The PDK used here is ASAP7 with modified .lib files: the timing, capacitance and power values were changed, while the .lef, .gds and wire RC files are unchanged. All results below are for the modified .lib, and differ from what the original PDK gives.

## src/rtl/bus_pkg.sv

```systemverilog
// bus_pkg: shared types and constants for the system-bus master port.
// Latency: n/a (types, constants and a constant function only).
// Backpressure: n/a.
package bus_pkg;

  // Transaction phases of the master port
  typedef enum logic [2:0] {
    ST_IDLE = 3'd0,
    ST_REQ  = 3'd1,
    ST_ADDR = 3'd2,
    ST_DATA = 3'd3,
    ST_DONE = 3'd4
  } state_t;

  // Width of the SIZE_OUT field (bytes per transfer)
  localparam int SIZE_W = 12;

  // Destination IDs on the system bus
  localparam logic [2:0] DEST_MEM  = 3'd0;
  localparam logic [2:0] DEST_IC   = 3'd1;
  localparam logic [2:0] DEST_DC   = 3'd2;
  localparam logic [2:0] DEST_DMA  = 3'd3;
  localparam logic [2:0] DEST_KBD  = 3'd4;
  localparam logic [2:0] DEST_INTR = 3'd5;

  // Transfer size in bytes for a line of line_w bits
  function automatic logic [SIZE_W-1:0] line_bytes(input int line_w);
    return SIZE_W'(line_w / 8);
  endfunction

endpackage

```

## src/rtl/line_beat_buffer.sv

```systemverilog
// line_beat_buffer: line register split into BUS_W beats with a beat counter and last-beat flag.
// Latency: load/capture/advance take effect on the next clock; beat select and merged line are combinational.
// Backpressure: none of its own; the counter only moves when adv is asserted by the owner.
module line_beat_buffer #(
  parameter int LINE_W = 128,
  parameter int BUS_W  = 32
) (
  input  logic              clk,
  input  logic              rst_n,
  input  logic              load,
  input  logic [LINE_W-1:0] load_dat,
  input  logic              adv,
  input  logic              capture,
  input  logic [BUS_W-1:0]  beat_in,
  output logic [BUS_W-1:0]  beat_out,
  output logic [LINE_W-1:0] line_mrg,
  output logic              last_beat
);

  localparam int NB    = LINE_W / BUS_W;
  localparam int CNT_W = (NB > 1) ? $clog2(NB) : 1;

  logic [LINE_W-1:0] line_q;
  logic [CNT_W-1:0]  beat_q;

  // The exit happens on beat NB-1, so the counter never needs to wrap
  assign last_beat = (beat_q == CNT_W'(NB - 1));

  // Select the current beat, and form the line with the current beat replaced by beat_in
  always_comb begin
    beat_out = '0;
    line_mrg = line_q;
    for (int k = 0; k < NB; k++) begin
      if (beat_q == CNT_W'(k)) begin
        beat_out                  = line_q[k*BUS_W +: BUS_W];
        line_mrg[k*BUS_W +: BUS_W] = beat_in;
      end
    end
  end

  // Line register: parallel load of a client line, or capture of one read beat
  always_ff @(posedge clk or negedge rst_n) begin
    if (!rst_n) begin
      line_q <= '0;
    end else if (load) begin
      line_q <= load_dat;
    end else if (capture) begin
      line_q <= line_mrg;
    end
  end

  // Beat counter: cleared by a new line, advanced per acknowledged beat
  always_ff @(posedge clk or negedge rst_n) begin
    if (!rst_n) begin
      beat_q <= '0;
    end else if (load) begin
      beat_q <= '0;
    end else if (adv && !last_beat) begin
      beat_q <= beat_q + CNT_W'(1);
    end
  end

endmodule

```

## src/rtl/bus_master_port.sv

```systemverilog
// bus_master_port: arbitrates via BR/BG and moves one client line to/from the bus as LINE_W/BUS_W beats.
// Latency: EN->BR 1 cycle; BG at g -> ADDR g+1, beat 0 at g+2, R/ACK_OUT at g+2+NB with zero-wait ACK_IN.
// Backpressure: each beat waits for ACK_IN; EN is taken only in IDLE. Watchdog macro: BUS_PORT_TIMEOUT_EN.
module bus_master_port
  import bus_pkg::*;
#(
  parameter int LINE_W      = 128,
  parameter int BUS_W       = 32,
  parameter int A_W         = 16,
  parameter int DEST_W      = 3,
  parameter int TIMEOUT_CYC = 64
) (
  input  logic              BUS_CLK,
  input  logic              RST,
  input  logic              EN,
  input  logic              WR,
  input  logic [A_W-1:0]    A,
  input  logic [DEST_W-1:0] DEST,
  input  logic [LINE_W-1:0] WRITE_DATA,
  output logic [LINE_W-1:0] READ_DATA,
  output logic              R,
  output logic              ERR,
  output logic              BR,
  input  logic              BG,
  output logic              ACK_OUT,
  input  logic              ACK_IN,
  output logic [A_W-1:0]    A_OUT,
  output logic [SIZE_W-1:0] SIZE_OUT,
  output logic              RW_OUT,
  output logic [DEST_W-1:0] DEST_OUT,
  output logic              AV_OUT,
  output logic [BUS_W-1:0]  D_OUT,
  output logic              D_OE,
  input  logic [BUS_W-1:0]  D_IN
);

  localparam logic [SIZE_W-1:0] LINE_SIZE = line_bytes(LINE_W);

  state_t             state_q;
  state_t             state_d;
  logic               wr_q;
  logic [A_W-1:0]     addr_q;
  logic [DEST_W-1:0]  dest_q;

  logic               buf_load;
  logic               buf_adv;
  logic               buf_capture;
  logic               last_beat;
  logic [BUS_W-1:0]   beat_out;
  logic [LINE_W-1:0]  line_mrg;

  logic               abort;
  logic               wd_expire;

  line_beat_buffer #(
    .LINE_W (LINE_W),
    .BUS_W  (BUS_W)
  ) u_buf (
    .clk       (BUS_CLK),
    .rst_n     (RST),
    .load      (buf_load),
    .load_dat  (WRITE_DATA),
    .adv       (buf_adv),
    .capture   (buf_capture),
    .beat_in   (D_IN),
    .beat_out  (beat_out),
    .line_mrg  (line_mrg),
    .last_beat (last_beat)
  );

`ifdef BUS_PORT_TIMEOUT_EN
  localparam int WD_W = $clog2(TIMEOUT_CYC + 1);

  logic [WD_W-1:0] wd_q;
  logic            wd_run;

  // Counts REQ and DATA cycles; any ACK_IN restarts it
  assign wd_run    = (state_q == ST_REQ) || (state_q == ST_DATA);
  assign wd_expire = wd_run && !((state_q == ST_DATA) && ACK_IN) &&
                     (wd_q == WD_W'(TIMEOUT_CYC - 1));

  // Watchdog: cleared on entry to REQ and on each beat acknowledge, frozen elsewhere
  always_ff @(posedge BUS_CLK or negedge RST) begin
    if (!RST) begin
      wd_q <= '0;
    end else if ((state_q == ST_IDLE) && EN) begin
      wd_q <= '0;
    end else if ((state_q == ST_DATA) && ACK_IN) begin
      wd_q <= '0;
    end else if (wd_run) begin
      wd_q <= wd_q + WD_W'(1);
    end
  end
`else
  // No watchdog: the port waits for BG and ACK_IN indefinitely (TIMEOUT_CYC is never negative)
  assign wd_expire = (TIMEOUT_CYC < 0);
`endif

  // Beat data is driven straight from the buffer while writing
  assign D_OE  = (state_q == ST_DATA) && wr_q;
  assign D_OUT = D_OE ? beat_out : '0;

  // State register
  always_ff @(posedge BUS_CLK or negedge RST) begin
    if (!RST) begin
      state_q <= ST_IDLE;
    end else begin
      state_q <= state_d;
    end
  end

  // Next state and buffer controls
  always_comb begin
    state_d     = state_q;
    buf_load    = 1'b0;
    buf_adv     = 1'b0;
    buf_capture = 1'b0;
    abort       = 1'b0;
    case (state_q)
      ST_IDLE: begin
        if (EN) begin
          buf_load = 1'b1;
          state_d  = ST_REQ;
        end
      end
      ST_REQ: begin
        if (BG) begin
          state_d = ST_ADDR;
        end else if (wd_expire) begin
          abort   = 1'b1;
          state_d = ST_DONE;
        end
      end
      ST_ADDR: begin
        state_d = ST_DATA;
      end
      ST_DATA: begin
        if (ACK_IN) begin
          buf_adv     = 1'b1;
          buf_capture = !wr_q;
          if (last_beat) begin
            state_d = ST_DONE;
          end
        end else if (wd_expire) begin
          abort   = 1'b1;
          state_d = ST_DONE;
        end
      end
      ST_DONE: begin
        state_d = ST_IDLE;
      end
      default: begin
        state_d = ST_IDLE;
      end
    endcase
  end

  // Request attributes held for the whole transaction
  always_ff @(posedge BUS_CLK or negedge RST) begin
    if (!RST) begin
      wr_q   <= 1'b0;
      addr_q <= '0;
      dest_q <= '0;
    end else if (buf_load) begin
      wr_q   <= WR;
      addr_q <= A;
      dest_q <= DEST;
    end
  end

  // Registered bus/client outputs, decoded from the state being entered
  always_ff @(posedge BUS_CLK or negedge RST) begin
    if (!RST) begin
      BR        <= 1'b0;
      AV_OUT    <= 1'b0;
      A_OUT     <= '0;
      SIZE_OUT  <= '0;
      RW_OUT    <= 1'b0;
      DEST_OUT  <= '0;
      R         <= 1'b0;
      ERR       <= 1'b0;
      ACK_OUT   <= 1'b0;
      READ_DATA <= '0;
    end else begin
      BR       <= (state_d == ST_REQ) || (state_d == ST_ADDR) || (state_d == ST_DATA);
      AV_OUT   <= (state_d == ST_ADDR);
      A_OUT    <= (state_d == ST_ADDR) ? addr_q : '0;
      SIZE_OUT <= (state_d == ST_ADDR) ? LINE_SIZE : '0;
      RW_OUT   <= (state_d == ST_ADDR) && wr_q;
      DEST_OUT <= (state_d == ST_ADDR) ? dest_q : '0;
      R        <= (state_d == ST_DONE);
      ERR      <= (state_d == ST_DONE) && abort;
      // A timeout in REQ never owned the bus, so there is nothing to release
      ACK_OUT  <= (state_d == ST_DONE) && (!abort || (state_q == ST_DATA));
      // line_mrg already carries the final beat arriving on this edge
      if ((state_d == ST_DONE) && !abort && !wr_q) begin
        READ_DATA <= line_mrg;
      end
    end
  end

endmodule

```

## config.mk

```make
export PLATFORM = asap7
export DESIGN_NAME = bus_master_port
export DESIGN_NICKNAME = d
export VERILOG_FILES = /design/src/rtl/bus_pkg.sv /design/src/rtl/line_beat_buffer.sv /design/src/rtl/bus_master_port.sv
export SDC_FILE = /design/constraint.sdc
export NUM_CORES = 1
export LEC_CHECK = 0
export ABC_AREA = 1
export BC_NLDM_LIB_FILES = /design/modified/asap7sc7p5t_AO_RVT_FF_nldm_211120.lib /design/modified/asap7sc7p5t_INVBUF_RVT_FF_nldm_220122.lib /design/modified/asap7sc7p5t_OA_RVT_FF_nldm_211120.lib /design/modified/asap7sc7p5t_SIMPLE_RVT_FF_nldm_211120.lib /design/modified/asap7sc7p5t_SEQ_RVT_FF_nldm_220123.lib
export BUFFER_PORTS_ARGS = -buffer_cell BUFx4_ASAP7_75t_R
export CORE_MARGIN = 1.5
export CORE_UTILIZATION = 55
export CORNER = BC
export DETAILED_ROUTE_END_ITERATION = 10
export GPL_ROUTABILITY_DRIVEN = 0
export PLACE_DENSITY = 0.78
export REMOVE_ABC_BUFFERS = 1
export SLEW_MARGIN = 30
export SYNTH_ARGS = -nofsm -noshare
export SYNTH_HDL_FRONTEND = slang
export SYNTH_SLANG_ARGS = --single-unit
```

## constraint.sdc

```tcl
# times in ps, capacitances in fF
create_clock -name BUS_CLK -period 335 [get_ports BUS_CLK]
set_input_delay 50.25 -clock BUS_CLK [delete_from_list [all_inputs] [get_ports BUS_CLK]]
set_output_delay 50.25 -clock BUS_CLK [all_outputs]
set_load 0.5 [all_outputs]
```

## asap7_excerpts/config.mk

```make
# Excerpt of asap7/config.mk
# A value set with ?= is a default, which the design's own settings replace.
export DONT_USE_CELLS          = *x1p*_ASAP7* *xp*_ASAP7*
export DONT_USE_CELLS          += SDF* ICG*
export IO_PLACER_H             ?= M4
export IO_PLACER_V             ?= M5
export PLACE_DENSITY ?= 0.60
export MIN_ROUTING_LAYER       ?= M2
export MIN_CLK_ROUTING_LAYER   ?= M4
export MAX_ROUTING_LAYER       ?= M7
```

## asap7_excerpts/tech.lef

```lef
# Excerpt of asap7/lef/asap7_tech_1x_201209.lef
LAYER M2
  TYPE ROUTING ;
  DIRECTION HORIZONTAL ;
  WIDTH 0.018 ;
  PITCH 0.045 0.036 ;
END M2
LAYER M3
  TYPE ROUTING ;
  DIRECTION VERTICAL ;
  PITCH 0.036 ;
  WIDTH 0.018 ;
END M3
LAYER M4
  TYPE ROUTING ;
  DIRECTION HORIZONTAL ;
  PITCH 0.048 ;
  WIDTH 0.024 ;
END M4
LAYER M5
  TYPE ROUTING ;
  DIRECTION VERTICAL ;
  PITCH 0.048 ;
  WIDTH 0.024 ;
END M5
LAYER M6
  TYPE ROUTING ;
  DIRECTION HORIZONTAL ;
  PITCH 0.064 ;
  WIDTH 0.032 ;
END M6
LAYER M7
  TYPE ROUTING ;
  DIRECTION VERTICAL ;
  PITCH 0.064 ;
  WIDTH 0.032 ;
  TYPE ROUTING ;
  DIRECTION VERTICAL ;
END M7
# Excerpt of asap7/lef/asap7sc7p5t_28_R_1x_220121a.lef
SITE asap7sc7p5t
  CLASS CORE ;
  SIZE 0.054 BY 0.270 ;
END asap7sc7p5t
```

## asap7_excerpts/setRC.tcl

```tcl
# Excerpt of asap7/setRC.tcl
# kohm/um and fF/um, for estimates until the routed wires are extracted.
set_layer_rc -layer M2 -resistance 4.62311E-02 -capacitance 1.84542E-01
set_layer_rc -layer M3 -resistance 3.63251E-02 -capacitance 1.53955E-01
set_layer_rc -layer M4 -resistance 2.03083E-02 -capacitance 1.89434E-01
set_layer_rc -layer M5 -resistance 1.93005E-02 -capacitance 1.71593E-01
set_layer_rc -layer M6 -resistance 1.18619E-02 -capacitance 1.76146E-01
set_layer_rc -layer M7 -resistance 1.25311E-02 -capacitance 1.47030E-01
set_wire_rc -signal -resistance 3.23151E-02 -capacitance 1.73323E-01
set_wire_rc -clock -resistance 5.13971E-02 -capacitance 1.44549E-01
```

## asap7_excerpts/modified/cells.lib

```liberty
/* Modified .lib (not the original ASAP7 values) */
/* An excerpt, not the whole library; the values are the modified ones that the flow read. Cells:
   for some kinds of gate, the type with the most instances after synthesis of the first run. It
   also covers part of the worst setup path after layout of the first run. Delay tables are given
   for some arcs of that path, cut to the rows and columns near its slews and loads. Of an arc's
   conditions, only those that set its delay on the path are kept. Further tables are examples, with
   their first few index points only. All files have the units and conditions of the first.
   Everything else is left out. */
/* /design/modified/asap7sc7p5t_AO_RVT_FF_nldm_211120.lib (modified) */
library (asap7sc7p5t_AO_RVT_FF_nldm_211120) {
  delay_model : table_lookup;
  capacitive_load_unit (1,ff);
  leakage_power_unit : "1pW";
  time_unit : "1ps";
  voltage_unit : "1V";
  input_threshold_pct_fall : 50;
  input_threshold_pct_rise : 50;
  nom_voltage : 0.77;
  output_threshold_pct_fall : 50;
  output_threshold_pct_rise : 50;
  slew_lower_threshold_pct_fall : 10;
  slew_lower_threshold_pct_rise : 10;
  slew_upper_threshold_pct_fall : 90;
  slew_upper_threshold_pct_rise : 90;
  lu_table_template (delay_template_7x7_x1) {
    variable_1 : input_net_transition;
    variable_2 : total_output_net_capacitance;
  }
  cell (AO21x1_ASAP7_75t_R) {
    area : 0.08748;
    leakage_power () {
      value : 134.505;
    }
    pin (Y) {
      direction : output;
      function : "(A1 * A2) + (B)";
      max_capacitance : 46.08;
      timing () {
        related_pin : "B";
        timing_sense : positive_unate;
        timing_type : combinational;
        when : "(!A1 * A2)";
        cell_fall (delay_template_7x7_x1) {
          index_1 ("80, 160, 320");
          index_2 ("0.72, 1.44");
          values ( \
            "41.445, 45.2376", \
            "53.358, 57.5095", \
            "71.558, 76.1282" \
          );
        }
      }
    }
    pin (A1) {
      direction : input;
      capacitance : 0.76261;
    }
    pin (A2) {
      direction : input;
      capacitance : 0.780033;
    }
    pin (B) {
      direction : input;
      capacitance : 0.780389;
    }
  }
}
/* /design/modified/asap7sc7p5t_INVBUF_RVT_FF_nldm_220122.lib (modified) */
library (asap7sc7p5t_INVBUF_RVT_FF_nldm_211120) {
  lu_table_template (delay_template_7x7_x1) {
    variable_1 : input_net_transition;
    variable_2 : total_output_net_capacitance;
  }
  power_lut_template (power_template_7x7_x1) {
    variable_1 : input_transition_time;
    variable_2 : total_output_net_capacitance;
  }
  cell (BUFx2_ASAP7_75t_R) {
    area : 0.0729;
    leakage_power () {
      value : 87.8484;
    }
    pin (Y) {
      direction : output;
      function : "A";
      max_capacitance : 92.16;
    }
    pin (A) {
      direction : input;
      capacitance : 0.611665;
    }
  }
  cell (BUFx6f_ASAP7_75t_R) {
    area : 0.1458;
    pin (Y) {
      direction : output;
      function : "A";
      max_capacitance : 184.32;
      timing () {
        related_pin : "A";
        timing_sense : positive_unate;
        timing_type : combinational;
        cell_fall (delay_template_7x7_x1) {
          index_1 ("20, 40");
          index_2 ("11.52, 23.04");
          values ( \
            "28.2812, 34.8764", \
            "34.5794, 41.3168" \
          );
        }
      }
    }
    pin (A) {
      direction : input;
      capacitance : 1.41315;
    }
  }
  cell (INVx1_ASAP7_75t_R) {
    area : 0.04374;
    leakage_power () {
      value : 51.5336;
    }
    pin (Y) {
      direction : output;
      function : "!A";
      max_capacitance : 46.08;
      timing () {
        related_pin : "A";
        timing_sense : negative_unate;
        timing_type : combinational;
        cell_rise (delay_template_7x7_x1) {
          index_1 ("5, 10, 20");
          index_2 ("0.72, 1.44");
          values ( \
            "6.02323, 8.31348", \
            "7.73729, 10.2637", \
            "10.163, 13.5189" \
          );
        }
      }
      internal_power () {
        related_pin : "A";
        rise_power (power_template_7x7_x1) {
          index_1 ("5, 10, 20");
          index_2 ("0.72, 1.44, 2.88");
          values ( \
            "0.138941, 0.143097, 0.146506", \
            "0.133777, 0.136278, 0.138809", \
            "0.135581, 0.136558, 0.137373" \
          );
        }
      }
    }
    pin (A) {
      direction : input;
      capacitance : 0.957202;
    }
  }
}
/* /design/modified/asap7sc7p5t_OA_RVT_FF_nldm_211120.lib (modified) */
library (asap7sc7p5t_OA_RVT_FF_nldm_211120) {
  lu_table_template (delay_template_7x7_x1) {
    variable_1 : input_net_transition;
    variable_2 : total_output_net_capacitance;
  }
  cell (OAI21x1_ASAP7_75t_R) {
    area : 0.11664;
    leakage_power () {
      value : 114.468;
    }
    pin (Y) {
      direction : output;
      function : "(!A1 * !A2) + (!B)";
      max_capacitance : 46.08;
      timing () {
        related_pin : "A1";
        timing_sense : negative_unate;
        timing_type : combinational;
        cell_rise (delay_template_7x7_x1) {
          index_1 ("5, 10, 20");
          index_2 ("0.72, 1.44, 2.88");
          values ( \
            "11.8174, 14.7871, 20.5328", \
            "14.1508, 17.0739, 22.8372", \
            "18.0449, 21.6605, 27.8341" \
          );
        }
      }
    }
    pin (A1) {
      direction : input;
      capacitance : 1.33835;
    }
    pin (A2) {
      direction : input;
      capacitance : 1.16523;
    }
    pin (B) {
      direction : input;
      capacitance : 1.4892;
    }
  }
}
/* /design/modified/asap7sc7p5t_SIMPLE_RVT_FF_nldm_211120.lib (modified) */
library (asap7sc7p5t_SIMPLE_RVT_FF_nldm_250407) {
  lu_table_template (delay_template_7x7) {
    variable_1 : input_net_transition;
    variable_2 : total_output_net_capacitance;
  }
  power_lut_template (power_template_7x7) {
    variable_1 : input_transition_time;
    variable_2 : total_output_net_capacitance;
  }
  cell (AND2x2_ASAP7_75t_R) {
    area : 0.08748;
    cell_leakage_power : 78.595;
    leakage_power () {
      value : 78.595;
    }
    pin (Y) {
      direction : output;
      function : "(A * B)";
      max_capacitance : 92.16;
    }
    pin (A) {
      direction : input;
      capacitance : 0.565527;
    }
    pin (B) {
      direction : input;
      capacitance : 0.577011;
    }
  }
  cell (AND3x1_ASAP7_75t_R) {
    area : 0.08748;
    pin (Y) {
      direction : output;
      function : "(A * B * C)";
      max_capacitance : 46.08;
      timing () {
        related_pin : "A";
        timing_sense : positive_unate;
        timing_type : combinational;
        cell_fall (delay_template_7x7) {
          index_1 ("10, 20");
          index_2 ("0.72, 1.44");
          values ( \
            "13.2918, 15.4377", \
            "15.9899, 18.214" \
          );
        }
      }
    }
    pin (A) {
      direction : input;
      capacitance : 0.653322;
    }
    pin (B) {
      direction : input;
      capacitance : 0.612447;
    }
    pin (C) {
      direction : input;
      capacitance : 0.645417;
    }
  }
  cell (NAND2x1_ASAP7_75t_R) {
    area : 0.08748;
    cell_leakage_power : 83.246;
    leakage_power () {
      value : 83.246;
    }
    pin (Y) {
      direction : output;
      function : "(!A) + (!B)";
      max_capacitance : 46.08;
      timing () {
        related_pin : "A";
        timing_sense : negative_unate;
        timing_type : combinational;
        cell_rise (delay_template_7x7) {
          index_1 ("5, 10, 20");
          index_2 ("0.72, 1.44");
          values ( \
            "7.83249, 9.85477", \
            "9.48792, 11.5223", \
            "12.4172, 14.8378" \
          );
        }
      }
    }
    pin (A) {
      direction : input;
      capacitance : 1.43504;
    }
    pin (B) {
      direction : input;
      capacitance : 1.43713;
    }
  }
  cell (NOR2x1_ASAP7_75t_R) {
    area : 0.08748;
    cell_leakage_power : 52.2951;
    leakage_power () {
      value : 52.2951;
    }
    pin (Y) {
      direction : output;
      function : "(!A * !B)";
      max_capacitance : 46.08;
      timing () {
        related_pin : "B";
        timing_sense : negative_unate;
        timing_type : combinational;
        cell_rise (delay_template_7x7) {
          index_1 ("5, 10");
          index_2 ("0.72, 1.44");
          values ( \
            "5.61466, 7.45926", \
            "6.9097, 8.86429" \
          );
        }
      }
      internal_power () {
        related_pin : "B";
        rise_power (power_template_7x7) {
          index_1 ("5, 10");
          index_2 ("0.72, 1.44, 2.88");
          values ( \
            "0.798404, 0.816856, 0.831695", \
            "0.77789, 0.793192, 0.813357" \
          );
        }
      }
    }
    pin (A) {
      direction : input;
      capacitance : 1.00228;
    }
    pin (B) {
      direction : input;
      capacitance : 1.01585;
    }
  }
  cell (OR4x1_ASAP7_75t_R) {
    area : 0.10206;
    cell_leakage_power : 79.8994;
    leakage_power () {
      value : 79.8994;
    }
    pin (Y) {
      direction : output;
      function : "(A) + (B) + (C) + (D)";
      max_capacitance : 46.08;
      timing () {
        related_pin : "A";
        timing_sense : positive_unate;
        timing_type : combinational;
        cell_rise (delay_template_7x7) {
          index_1 ("5, 10");
          index_2 ("0.72, 1.44, 2.88");
          values ( \
            "9.86772, 11.9051, 15.7262", \
            "11.2776, 13.3175, 17.1497" \
          );
        }
      }
    }
    pin (A) {
      direction : input;
      capacitance : 0.650361;
    }
    pin (B) {
      direction : input;
      capacitance : 0.607509;
    }
    pin (C) {
      direction : input;
      capacitance : 0.606211;
    }
    pin (D) {
      direction : input;
      capacitance : 0.624139;
    }
  }
  cell (TIEHIx1_ASAP7_75t_R) {
    area : 0.04374;
    cell_leakage_power : 1.1416;
    leakage_power () {
      value : 1.1416;
    }
    pin (H) {
      direction : output;
      function : "1";
    }
  }
}
/* /design/modified/asap7sc7p5t_SEQ_RVT_FF_nldm_220123.lib (modified) */
library (asap7sc7p5t_SEQ_RVT_FF_nldm_220123) {
  lu_table_template (delay_template_7x7) {
    variable_1 : input_net_transition;
    variable_2 : total_output_net_capacitance;
  }
  power_lut_template (passive_power_template_7x1) {
    variable_1 : input_transition_time;
  }
  cell (DFFASRHQNx1_ASAP7_75t_R) {
    area : 0.37908;
    leakage_power () {
      value : 236.432;
    }
    pin (QN) {
      direction : output;
      function : "IQN";
      max_capacitance : 46.08;
      timing () {
        related_pin : "CLK";
        timing_sense : non_unate;
        timing_type : rising_edge;
        cell_fall (delay_template_7x7) {
          index_1 ("20, 40");
          index_2 ("1.44, 2.88");
          values ( \
            "66.7131, 76.1377", \
            "72.8918, 82.3027" \
          );
        }
      }
    }
    pin (CLK) {
      direction : input;
      capacitance : 0.513215;
      internal_power () {
        when : "(!D * !RESETN * !SETN * !QN)";
        rise_power (passive_power_template_7x1) {
          index_1 ("5, 10");
          values ( \
            "0.317775, 0.313177" \
          );
        }
      }
    }
    pin (D) {
      direction : input;
      capacitance : 0.635898;
    }
    pin (RESETN) {
      direction : input;
      capacitance : 0.818967;
    }
    pin (SETN) {
      direction : input;
      capacitance : 1.18775;
    }
    ff (IQN,IQNN) {
      clear : "!SETN";
      clocked_on : "CLK";
      next_state : "!D";
      preset : "!RESETN";
    }
  }
}
```

(results with the modified .lib)
Word-level counts from Yosys, hierarchy flattened
Cells that the tools add are included.
- register bits: 309
- bits in latches: 0
- RAM bits: 0
- memory bits (read-only): 0
- input bits: 185
- output and inout port bits: 198
- memories: 0
- add/subtract/negate cells: 1
- $mul: 0
- div/mod/pow operators: 0
- magnitude comparators: 0
- equality and inequality tests: 10
- shift operators: 0
- mux-type cells: 27
- bitwise gates (word level): 0
- reductions and logical operators: 12
- operator list (kind ; number):
    32-bit two-way mux ; 9
    128-bit two-way mux ; 2
    16-bit two-way mux ; 1
    3-bit two-way mux ; 5
    3-bit by 2-bit equality test with 1-bit output, second input constant ; 4
    3-bit case mux with 4 select lines ; 1
    3-bit by 1-bit equality test with 1-bit output, second input constant ; 2
    1-bit two-way mux ; 6
    5-bit two-way mux ; 1
    2-bit equality test, second input constant ; 2
    1-bit logical AND ; 4
    2-bit two-way mux ; 2
    2-bit nonzero test ; 2
    3-bit equality test, second input constant ; 1
    3-bit logical NOT ; 1
    2-bit by 1-bit adder with 2-bit output, second input constant ; 1
    2-bit by 1-bit equality test with 1-bit output, second input constant ; 1
    1-bit logical NOT ; 2
    2-bit logical NOT ; 1
    1-bit logical OR ; 2

Depth between registers and ports, before layout
Gate-level depths: netlist of the first run.
- word-level depth: 7
- depth in mapped cells: 9
- mapped depth without buffers: 6

Modules after synthesis
From an unflattened synthesis of the first run, not the netlist that was laid out.
- cell total of the unflattened synthesis: 2606
- area total of the unflattened synthesis: 329.814 um2
- modules (own cells, without submodules) (module ; instances ; cells each ; area each (um2)):
    line_beat_buffer ; 1 ; 1712 ; 195.591
    bus_master_port ; 1 ; 894 ; 134.223

Worst setup path after synthesis of the first run
Ideal clock, no wire load.
- path type: register to output
- start point: register u_buf.beat_q[0]
- end point: output D_OUT[10]
- data arrival time: 217.6 ps
- required time: 284.8 ps
- setup slack: 67.1 ps
- stages on the path, launching flop included: 9
- buffers on the path: 3
- path through: DFFASRHQNx1 -> BUFx6f -> INVx3 -> NOR2x2 -> BUFx6f -> BUFx6f -> NAND2x1 -> AND3x1 -> AND2x2
- longest elaborated chain between the ends: 6
- elaborated cells on any way between the ends: 9
- those cells by class: eq/ne (3); mux (5); reduce/logical (1)
- ends and longest elaborated chain (element ; RTL line ; source):
    start, declared ; line_beat_buffer.sv:24 ; logic [CNT_W-1:0] beat_q;
    start signal, assigned ; line_beat_buffer.sv:59 ; beat_q <= beat_q + CNT_W'(1);
    2-bit logical NOT ; line_beat_buffer.sv:34 ; if (beat_q == CNT_W'(k)) begin
    32-bit two-way mux (3 in a row) ; line_beat_buffer.sv:34 ;
    32-bit two-way mux * ; line_beat_buffer.sv:34 ;
    32-bit two-way mux * ; bus_master_port.sv:101 ; assign D_OUT = D_OE ? beat_out : '0;
    end, declared ; bus_master_port.sv:32 ; output logic [BUS_W-1:0] D_OUT,
Mark *: on every way between the ends. The rest lies on a longest branch, timed or not.

Final worst setup path of the first run
- start point: register u_buf.beat_q[1]
- end point: output D_OUT[9]
Same word-level chain as after synthesis.

Cells and area after synthesis of the first run, for the excerpt's cell types
- cells by type (cell type ; number ; total area (um2)):
    NOR2x1 ; 887 ; 77.595
    DFFASRHQNx1 ; 303 ; 114.861
    INVx1 ; 282 ; 12.335
    AND2x2 ; 141 ; 12.335
    NAND2x1 ; 123 ; 10.760
    BUFx2 ; 79 ; 5.759
    AO21x1 ; 41 ; 3.587
    AND3x1 ; 32 ; 2.799
    BUFx6f ; 28 ; 4.082
    OAI21x1 ; 1 ; 0.117
    OR4x1 ; 1 ; 0.102
    TIEHIx1 ; 1 ; 0.044
    types not in the excerpt (19) ; 572 ; 86.853
    total ; 2491 ; 331.228

Slew, load and delay along the final worst setup path of the first run
Extracted parasitics: loads include the wires, and delays are computed at the effective capacitance, not at the whole load.
- path type: register to output
- clock arrival at the launching flip-flop: 96.6 ps
- arcs (cell type ; pins ; edge in and out ; input wire delay (ps) ; slew at the input (ps) ; fanout ; output load (fF) ; arc delay (ps) ; output arrival (ps)):
    DFFASRHQNx1 ; CLK to QN ; rise to fall ; 0.0 ; 20.8 ; 2 ; 2.21 ; 72.0 ; 168.6
    BUFx6f ; A to Y ; fall to fall ; 0.1 ; 35.3 ; 5 ; 11.91 ; 32.9 ; 201.7
    BUFx10 ; A to Y ; fall to fall ; 0.7 ; 20.3 ; 37 ; 51.71 ; 31.8 ; 234.3
    AO21x1 ; B to Y ; fall to fall ; 47.0 ; 150.2 ; 1 ; 0.84 ; 52.5 ; 333.8
    AND3x1 ; A to Y ; fall to fall ; 0.1 ; 16.3 ; 1 ; 1.24 ; 16.5 ; 350.4
    NOR2x1 ; B to Y ; fall to rise ; 0.2 ; 9.8 ; 1 ; 1.26 ; 8.3 ; 358.8
    BUFx4 ; A to Y ; rise to rise ; 0.2 ; 10.8 ; 1 ; 0.95 ; 24.4 ; 383.4
- data arrival time: 383.4 ps
- required time: 284.8 ps
- setup slack: -98.7 ps

(results with the modified .lib)
==> results.toml, run 1 <==
[grt]
grt_pass1_wl_um = 13400
grt_max_degree = 81
grt_pass1_vias = 24400
overflow = 0
grt_usage_pct = 13.6

[worst_setup_path]
critPathKind = "flop to primary output"
path_cells = "BUFx6f -> BUFx10 -> AO21x1 -> AND3x1 -> NOR2x1 -> BUFx4"
path_max_fanout = 37
cp-start-kind = "flop"
cp.arrival_ps = 383
slowest_delay_ps = 72
crit_required_ps = 285
cpMaxStageDelayCell = "DFFASRHQNx1"
end_kind = "primary output"

[power]
ir_drop_mv = 12.3
total_power_mw = 12.2
power_density_nw_per_um2 = 28600
leakagePower_nw = 256

[sta]
timing.fmax_ghz = 2.31
skew_ps = 9.44
fin_ws_ps = -98.7
period_share_pct = 129
slew_viol_final = 0
finalSetupViolations = 55
worst_slew_pin_slew_ps = 206
fin_crit_ps = 434
grt_setup_unrepaired = "true"
slew_headroom_pct = 35.5
hold_slack_ps = 1.68
hold_viol = 0

[finish]
multi_input_area_um2 = 188
final_util_pct = 71.8
drive_above_1_share_pct = 31.7
area_growth_pct = 29.2
final_cell_count_no_fill = 3762
antenna_cells = 0
seq_area_um2 = 115
final_common_cell = "NOR2x1"
num-fill-cells = 2818
fin_nets = 3755
layout_common_cells = "NOR2x1 (888), NOR3x1 (481), BUFx2 (423), BUFx4 (355)"

[cts]
cts_buffers = 18
cts_buffer_depth = 3
cts_tree = "built"
root_buffer = "BUFx8"
path_clk_slew_ps = 21
clock-sinks = 303
htreeDepth = 1
clkLatencyLatePin_ps = 98

[floorplanning]
initial_core_util_pct = 55.6
rows = 90
core_um2 = 596
dieArea_um2 = 758
die_h_um = 27.5
ios = 383
dieWidth_um = 27.5

[route]
drt-m2-wl_um = 2870
routed_wl_um = 8710
vias = 25400
ant_nets = 0
drt_iter0_markers = 508
dr.pass1.iters = 4
via_per_inst = 6.74
routedWlPerCell_um = 2.32
drc_errors = 0
m4_length_um = 1200
routed-wl-m3_um = 4330

[placement]
place_inst = 3272
hpwl_um = 5890
dpl_worst_slack_ps = 22.7
port_buffers = 370

[synth]
yosysWarnings = 1
syn_avg_cell_area_um2 = 0.133
yosysUniqueCellTypes = 31
ys_seq_area_share_pct = 34.7
synthCells = 2491
netlist_area_um2 = 331
ys_ff_latch = 303

[min_path]
hold_class = "primary input to flop"

[flow_run]
max_cap_violations = 0

[status]
violations = "setup timing"
status = "finished with violations"
-- final cells by class --
class	instances	area share [%]
inverters	289	3.00
clock buffers	28	1.77
well taps	180	1.23
repair buffers	921	19.9
multi-input cells	1722	43.9
tie cells	315	3.22
clock inverters	4	0.143
flip-flops and latches	303	26.8
-- sequential cells by signal, indices dropped and copies added (netlist names), 2 cells and up --
signal	flops
A_OUT	16
DEST_OUT	3
READ_DATA	128
addr_q	16
dest_q	3
state_q	2
u_buf.beat_q	2
u_buf.line_q	128
-- Yosys cell counts --
cell type,instances,share of area (%)
NOR3x1,481,23
OR4x1,1,0.031
INVx2,5,0.088
AND4x2,1,0.035
NOR2x2,6,0.26
NOR2x1,887,23
NAND2x2,2,0.088
NAND3x1,1,0.048
AND4x1,1,0.031
BUFx4f,24,0.85
AND3x1,32,0.85
BUFx2,79,1.7
AND2x4,1,0.044
BUFx3,38,1.0
OA21x2,1,0.031
BUFx6f,28,1.2
NOR3x2,1,0.088
BUFx5,3,0.11
TIEHIx1,1,0.013
BUFx8,2,0.11
AND2x2,141,3.7
BUFx10,1,0.062
DFFASRHQNx1,303,35
INVx4,1,0.026
NAND2x1,123,3.2
INVx3,1,0.022
TIELOx1,1,0.013
OAI21x1,1,0.035
BUFx4,1,0.031
INVx1,282,3.7
AO21x1,41,1.1
-- worst paths after layout --
check	from	endpoint	slack (ps)	depth (start not counted)
max	u_buf.beat_q[1]$_DFFE_PN0P_	D_OUT[9]	-99	6
min	WRITE_DATA[113]	u_buf.line_q[113]$_DFFE_PN0P_	2	5
max reg2reg	ACK_OUT$_DFF_PN0_	u_buf.line_q[80]$_DFFE_PN0P_	-24	8
min reg2reg	addr_q[2]$_DFFE_PN0P_	A_OUT[2]$_DFF_PN0_	53	1
max in group asynchronous	RST	u_buf.line_q[75]$_DFFE_PN0P_	239	4
min in group asynchronous	RST	u_buf.line_q[111]$_DFFE_PN0P_	14	4
-- timing repair --
item / CTS / global route
gates resized for setup: 40 / 40
hold buffers: 420 / 0
gates cloned: 9 / 0
setup buffers: 26 / 4
setup endpoints to repair: 33 / 43
pin swaps: 6 / 22
hold endpoints to repair: 321 / 0
-- cell families after synthesis --
logic type,share of synthesized area [%]
simple gates,55.2
other cells,0.0264
compound gates,1.15
buf+inv,8.98
flops,34.7
-- metrics by stage --
step / setup TNS [ps] / cell area, µm²
finish: -2612 / 428
global route: -2641 / 428
CTS: -1972 / 426
detailed placement: 0 / 382
global placement: 0 / 382
floorplan: -299592 / 328
-- worst max-delay path, delay by kind of cell, from the launching register on --
| family | cells | cell delay (ps) |
|---|---|---|
| DFF | 1 | 72 |
| buffers and inverters | 3 | 89 |
| AOI/OAI and AO/OA | 1 | 53 |
| and+or+nand+nor | 2 | 25 |
-- per-layer routing --
| metal | vias to the layer above | share of wire [%] | global-route usage (%) |
|---|---|---|---|
| M1 | 9423 | - | - |
| M4 | 279 | 14 | 4.00 |
| M2 | 13700 | 33 | 30.7 |
| M5 | 0 | 3.5 | 2.79 |
| M3 | 1942 | 50 | 28.8 |
| M6 | 0 | 0 | 0 |
| M7 | - | 0 | 0 |
-- power by group --
part | total [mW] | internal [mW] | switching [mW]
Sequential | 2.58 | 2.21 | 0.364
Combinational | 8.09 | 4.20 | 3.89
Clock | 1.56 | 1.02 | 0.545
No activity file was read; power rests on OpenSTA's default activity.
==> inputs of run 2 (changes only) <==
- HOLD_SLACK_MARGIN: unset -> 6.0
- PLACE_DENSITY: 0.78 -> 0.9
(results with the modified .lib)
==> run 2 against run 1 <==
  * Critical path depth stayed put
  * Cell count increased by 0.53%
  * Combinational power is 0.6% lower
  * Critical path type unchanged
  * Register-to-register slack better by 28 ps
  * Utilization decreased by 0.071 points
  * The flow still finishes with violations (setup timing)
  * Sequential power about the same
  * Maximum frequency increased by 6.8%
==> results.toml, run 2 (synthesis results as in run 1) <==
[placement]
place_inst = 3270
dpl_worst_slack_ps = 2.68
port_buffers = 370
hpwl_um = 6070

[finish]
area_growth_pct = 29.0
num-fill-cells = 2360
final_util_pct = 71.7
drive_above_1_share_pct = 31.6
antenna_cells = 0
fin_nets = 3777
largestRegisters = "READ_DATA: 128 flops, u_buf.line_q: 128 flops"
final_common_cell = "NOR2x1"
final_cell_count_no_fill = 3782
layout_common_cells = "NOR2x1 (887), NOR3x1 (481), BUFx2 (449), BUFx4 (366)"

[route]
routed_wl_um = 9340
drt-m2-wl_um = 2760
via_per_inst = 6.88
routed-wl-m3_um = 4860
drc_errors = 0
m4_length_um = 1370
drt_iter0_markers = 441
vias = 26000
routedWlPerCell_um = 2.47
top_layer = "M5"
ant_nets = 0
dr.pass1.iters = 4

[worst_setup_path]
reg2reg_from = "ACK_OUT$_DFF_PN0_"
cp.arrival_ps = 356
cp_num_buf_inv = 3
cpMaxStageDelayCell = "DFFASRHQNx1"
path_max_fanout = 40
cp-start-kind = "flop"
critPathKind = "flop to primary output"
end_kind = "primary output"
crit_required_ps = 285
slowest_delay_ps = 73
crit_path_start = "u_buf.beat_q[1]$_DFFE_PN0P_"
path_cells = "BUFx6f -> BUFx12f -> AO21x1 -> AND3x1 -> NOR2x1 -> BUFx4"
r2r_slack_ps = 4
crit_family = "buffers and inverters"

[min_path]
hold_start = "BG"
hold_class = "primary input to flop"

[power]
intPower_mw = 7.15
leakagePower_nw = 255
switching_share_pct = 40.1
power_frac_seq_pct = 21.7
pwr-share-clk_pct = 10.9
power_density_nw_per_um2 = 27900
p_comb_share_pct = 67.3
switchingPower_mw = 4.79
ir_drop_mv = 12.0

[floorplanning]
ios = 383
dieWidth_um = 27.5
core_um2 = 596
rows = 90
dieArea_um2 = 758
die_h_um = 27.5
initial_core_util_pct = 55.6

[cts]
path_clk_slew_ps = 21
cts_buffer_depth = 3
clock-sinks = 303
root_buffer = "BUFx8"
cts_buffers = 17
clkLatencyLatePin_ps = 94
cts_tree = "built"
htreeDepth = 1

[sta]
skew_ps = 7.84
period_share_pct = 121
slew_headroom_pct = 35.0
worst_slew_pin_slew_ps = 208
fin_ws_ps = -71.0
slew_viol_final = 0
hold_slack_ps = 12.4
hold_viol = 0
timing.fmax_ghz = 2.46
grt_setup_unrepaired = "true"
finalSetupViolations = 33
fin_crit_ps = 406

[flow_run]
max_cap_violations = 0

[grt]
grt_max_degree = 69
grt_pass1_vias = 25500
grt_usage_pct = 14.3
grt_pass1_wl_um = 14000
overflow = 0

[status]
violations = "setup timing"
status = "finished with violations"
[run 2: through the flow]
stage	TNS, ps	power, mW	cell area [µm²]
6_report	-2064	11.9	427
5_1_grt	-2380	12.2	427
4_1_cts	-2014	11.6	424
3_5_place_dp	0	9.85	383
3_3_place_gp	0	9.73	383
2_1_floorplan	-299592	8.27	328
[run 2: path summary, 6_finish.rpt]
check | to | cells past startpoint
worst max-delay path | D_OUT[5] | 6
worst min-delay path | SIZE_OUT[4]$_DFF_PN0_ | 4
worst max register to register | u_buf.line_q[21]$_DFFE_PN0P_ | 8
worst min register to register | A_OUT[11]$_DFF_PN0_ | 1
max in group asynchronous | READ_DATA[124]$_DFFE_PN0P_ | 4
min in group asynchronous | DEST_OUT[1]$_DFF_PN0_ | 4
[run 2: worst reg2reg max path: stages, from the launching register on]
cell and delay (ps):
DFFASRHQNx1 77, BUFx3 36, NAND2x1 17, NOR2x2 22, BUFx6f 50, AND2x2 78, NOR3x1 10, BUFx2 25
NOR2x1 7
[run 2: timing repair]
item | CTS | global route
hold buffers | 446 | 0
endpoints found under the hold margin | 350 | 0
endpoints found under the setup margin | 33 | 102
setup buffers | 10 | 23
cloned | 2 | 2
pin swaps | 2 | 1
[run 2: cell type report]
cell class	instances	area, µm²	area share, %
tie cells	315	13.8	3.22
flip-flops and latches	303	115	26.9
clock buffers	24	5.99	1.40
multi-input cells	1723	187	43.8
clock inverters	5	0.306	0.0716
repair buffers	943	87.4	20.4
well taps	180	5.25	1.23
inverters	289	12.8	2.99
[run 2: routing by layer]
metal,up-vias,global-route usage [%]
M5,0,3.24
M1,9466,-
M4,299,3.90
M6,0,0
M7,-,0
M3,2250,31.9
M2,14000,30.1
[run 2: power groups by stage]
stage	combinational [mW]	clock [mW]	sequential, mW
after floorplan	5.59	0	2.68
after global placement	7.11	0	2.62
after detailed placement	7.21	0	2.63
after CTS	7.75	1.30	2.58
after global routing	8.29	1.33	2.62
final	8.04	1.30	2.60
==> inputs of run 3 (changes only) <==
- ABC_AREA: 1 -> unset
- PLACE_DENSITY: 0.9 -> 0.92
- REMOVE_ABC_BUFFERS: 1 -> unset
(results with the modified .lib)
==> run 3 against run 2 <==
  * The run still ends with setup timing unresolved
  * Synthesized cell count is 40% lower
  * First-iteration DRC count is 80% higher
  * Global-route usage is 3.3 points higher
  * Utilization is 8.0 points higher
  * Critical path depth is 1 higher
  * Cell count is 26% lower
  * Sequential power is 7.7% higher
  * Clock-buffer cell count is 34 higher
==> results.toml, run 3 <==
[synth]
yosysWarnings = 1
synth-main-ff-cell = "DFFASRHQNx1"
ys_ff_latch = 303
syn_avg_cell_area_um2 = 0.159
yosysTopAreaCell = "DFFASRHQNx1"
yosys.area.top_type_share_pct = 48.5
async_flop_share_pct = 100
synthCells = 1489
yosys.cell_count.top_type = "DFFASRHQNx1"
ys_seq_area_share_pct = 48.5
yosysUniqueCellTypes = 34
synth_area_leaders = "DFFASRHQNx1 (48%), AOI22x1 (7.8%), OAI21x1 (6.3%)"
yosys-top-cells-count = "DFFASRHQNx1 (303), INVx1 (160), AOI22x1 (127), OAI21x1 (127), BUFx2 (124)"
netlist_area_um2 = 237

[finish]
area_growth_pct = 43.3
final_util_pct = 79.8
layout_common_cells = "BUFx2 (470), BUFx4 (345), DFFASRHQNx1 (303), TIEHIx1 (303), INVx1 (157)"
finalInstanceArea_um2 = 339
final_cell_count_no_fill = 2815
final_common_cell = "BUFx2"
drive_above_1_share_pct = 42.8
fin_nets = 2824
largestRegisters = "READ_DATA: 128 flops, u_buf.line_q: 128 flops"
antenna_cells = 0

[floorplanning]
ios = 383
dieArea_um2 = 564
core_um2 = 426
rows = 76
die_h_um = 23.8
dieWidth_um = 23.8
initial_core_util_pct = 55.7

[worst_setup_path]
r2r_slack_ps = -44
end_kind = "primary output"
path_cells = "BUFx6f -> BUFx12f -> OR2x2 -> OA211x2 -> AO21x1 -> AOI211x1 -> BUFx4f"
critPathKind = "flop to primary output"
slowest_delay_ps = 76
r2r_cells = 8
cpMaxStageDelayCell = "DFFASRHQNx1"
path_max_fanout = 11
crit_required_ps = 285
timing.rr.end = "u_buf.line_q[40]$_DFFE_PN0P_"
cp-start-kind = "flop"
reg2reg_from = "state_q[1]$_DFF_PN0_"
cp.arrival_ps = 391

[grt]
grt_pass1_wl_um = 12400
overflow = 0
grt_pass1_vias = 20300
grt_usage_pct = 17.6
grt_max_degree = 84

[sta]
timing.fmax_ghz = 2.27
finalSetupViolations = 248
hold_viol = 0
slew_viol_final = 0
grt_setup_unrepaired = "true"
skew_ps = 7.88
fin_setup_tns_ps = -7019
hold_slack_ps = 9.67
slew_headroom_pct = 31.2
fin_crit_ps = 441
fin_ws_ps = -106
period_share_pct = 132
worst_slew_pin_slew_ps = 220

[route]
drc_errors = 0
drt_iter0_markers = 795
drt-m2-wl_um = 2090
routed-wl-m3_um = 4230
routed_wl_um = 9320
via_per_inst = 8.39
ant_nets = 0
vias = 23600
m4_length_um = 2190
dr.pass1.iters = 4
routedWlPerCell_um = 3.31

[cts]
cts_buffers = 34
clock-sinks = 303
htreeDepth = 2
cts_buffer_depth = 3
root_buffer = "BUFx4"
clkLatencyLatePin_ps = 107
path_clk_slew_ps = 19
cts_tree = "built"

[min_path]
min_to = "READ_DATA[118]$_DFFE_PN0P_"
hold_class = "primary input to flop"
whs_path_depth = 4
hold_start = "D_IN[22]"

[placement]
dpl_worst_slack_ps = 4.10
hpwl_um = 5280
place_inst = 2217
port_buffers = 370
postPlaceCellArea_um2 = 284

[status]
violations = "setup timing"
status = "finished with violations"

[power]
ir_drop_mv = 12.1
leakagePower_nw = 233
power_density_nw_per_um2 = 29300
total_power_mw = 9.93

[flow_run]
max_cap_violations = 0
-- run 3: report_power, final --
| group | switching, mW | internal [mW] | total, mW |
|---|---|---|---|
| registers | 0.665 | 2.14 | 2.80 |
| clock network | 0.527 | 1.09 | 1.62 |
| logic | 2.42 | 3.09 | 5.51 |
-- run 3: final cells by class --
cell class | count | area [µm²]
Clock inverter | 2 | 0.117
Clock buffer | 58 | 9.14
Sequential cell | 303 | 115
Multi-Input combinational cell | 846 | 97.2
Tap cell | 152 | 4.43
Tie cell | 315 | 13.8
Timing Repair Buffer | 977 | 92.6
Fill cell | 1441 | 86.0
Inverter | 162 | 7.33
-- run 3: timing repair --
action / in CTS / in global routing
endpoints found under the setup margin: 33 / 254
gates cloned: 9 / 15
pin swaps: 19 / 31
endpoints found under the hold margin: 246 / 17
hold buffers: 461 / 12
setup buffers: 16 / 26
-- run 3: logic make-up (layout without fill, tap and decap cells) --
family / count (synthesis) / after routing / share of synthesized area (%)
AOI/OAI and AO/OA: 499 / 499 / 26.3
and+or+nand+nor: 343 / 347 / 14.3
buffers and inverters: 342 / 1199 / 10.8
other: 2 / 315 / 0.0369
DFF: 303 / 303 / 48.5
-- run 3: worst max-delay path by stage --
stage / to / slack, ps / start / depth (start not counted)
2_1_floorplan: D_OUT[10] / 39 / u_buf.beat_q[0]$_DFFE_PN0P_ / 5
3_3_place_gp: D_OUT[17] / 1 / u_buf.beat_q[1]$_DFFE_PN0P_ / 5
3_5_place_dp: D_OUT[17] / 4 / u_buf.beat_q[1]$_DFFE_PN0P_ / 5
4_1_cts: D_OUT[17] / -93 / u_buf.beat_q[0]$_DFFE_PN0P_ / 7
5_1_grt: D_OUT[3] / -112 / u_buf.beat_q[1]$_DFFE_PN0P_ / 6
6_report: D_OUT[23] / -106 / u_buf.beat_q[0]$_DFFE_PN0P_ / 7
-- run 3: worst max-delay path, delay by kind of cell (launching register included) --
kind	cells	cell delay [ps]
AOI/OAI and AO/OA	3	100
and+or+nand+nor	1	18
DFF	1	76
buffers and inverters	3	85
-- run 3: metal layers --
| layer | global-route usage (%) | part of all wire (%) | vias to the layer above |
|---|---|---|---|
| M4 | 9.17 | 24 | 758 |
| M3 | 33.9 | 45 | 3697 |
| M7 | 0 | 0.054 | - |
| M2 | 37.2 | 22 | 11700 |
| M5 | 6.89 | 8.2 | 37 |
| M1 | - | - | 7382 |
| M6 | 0.0979 | 0.45 | 2 |
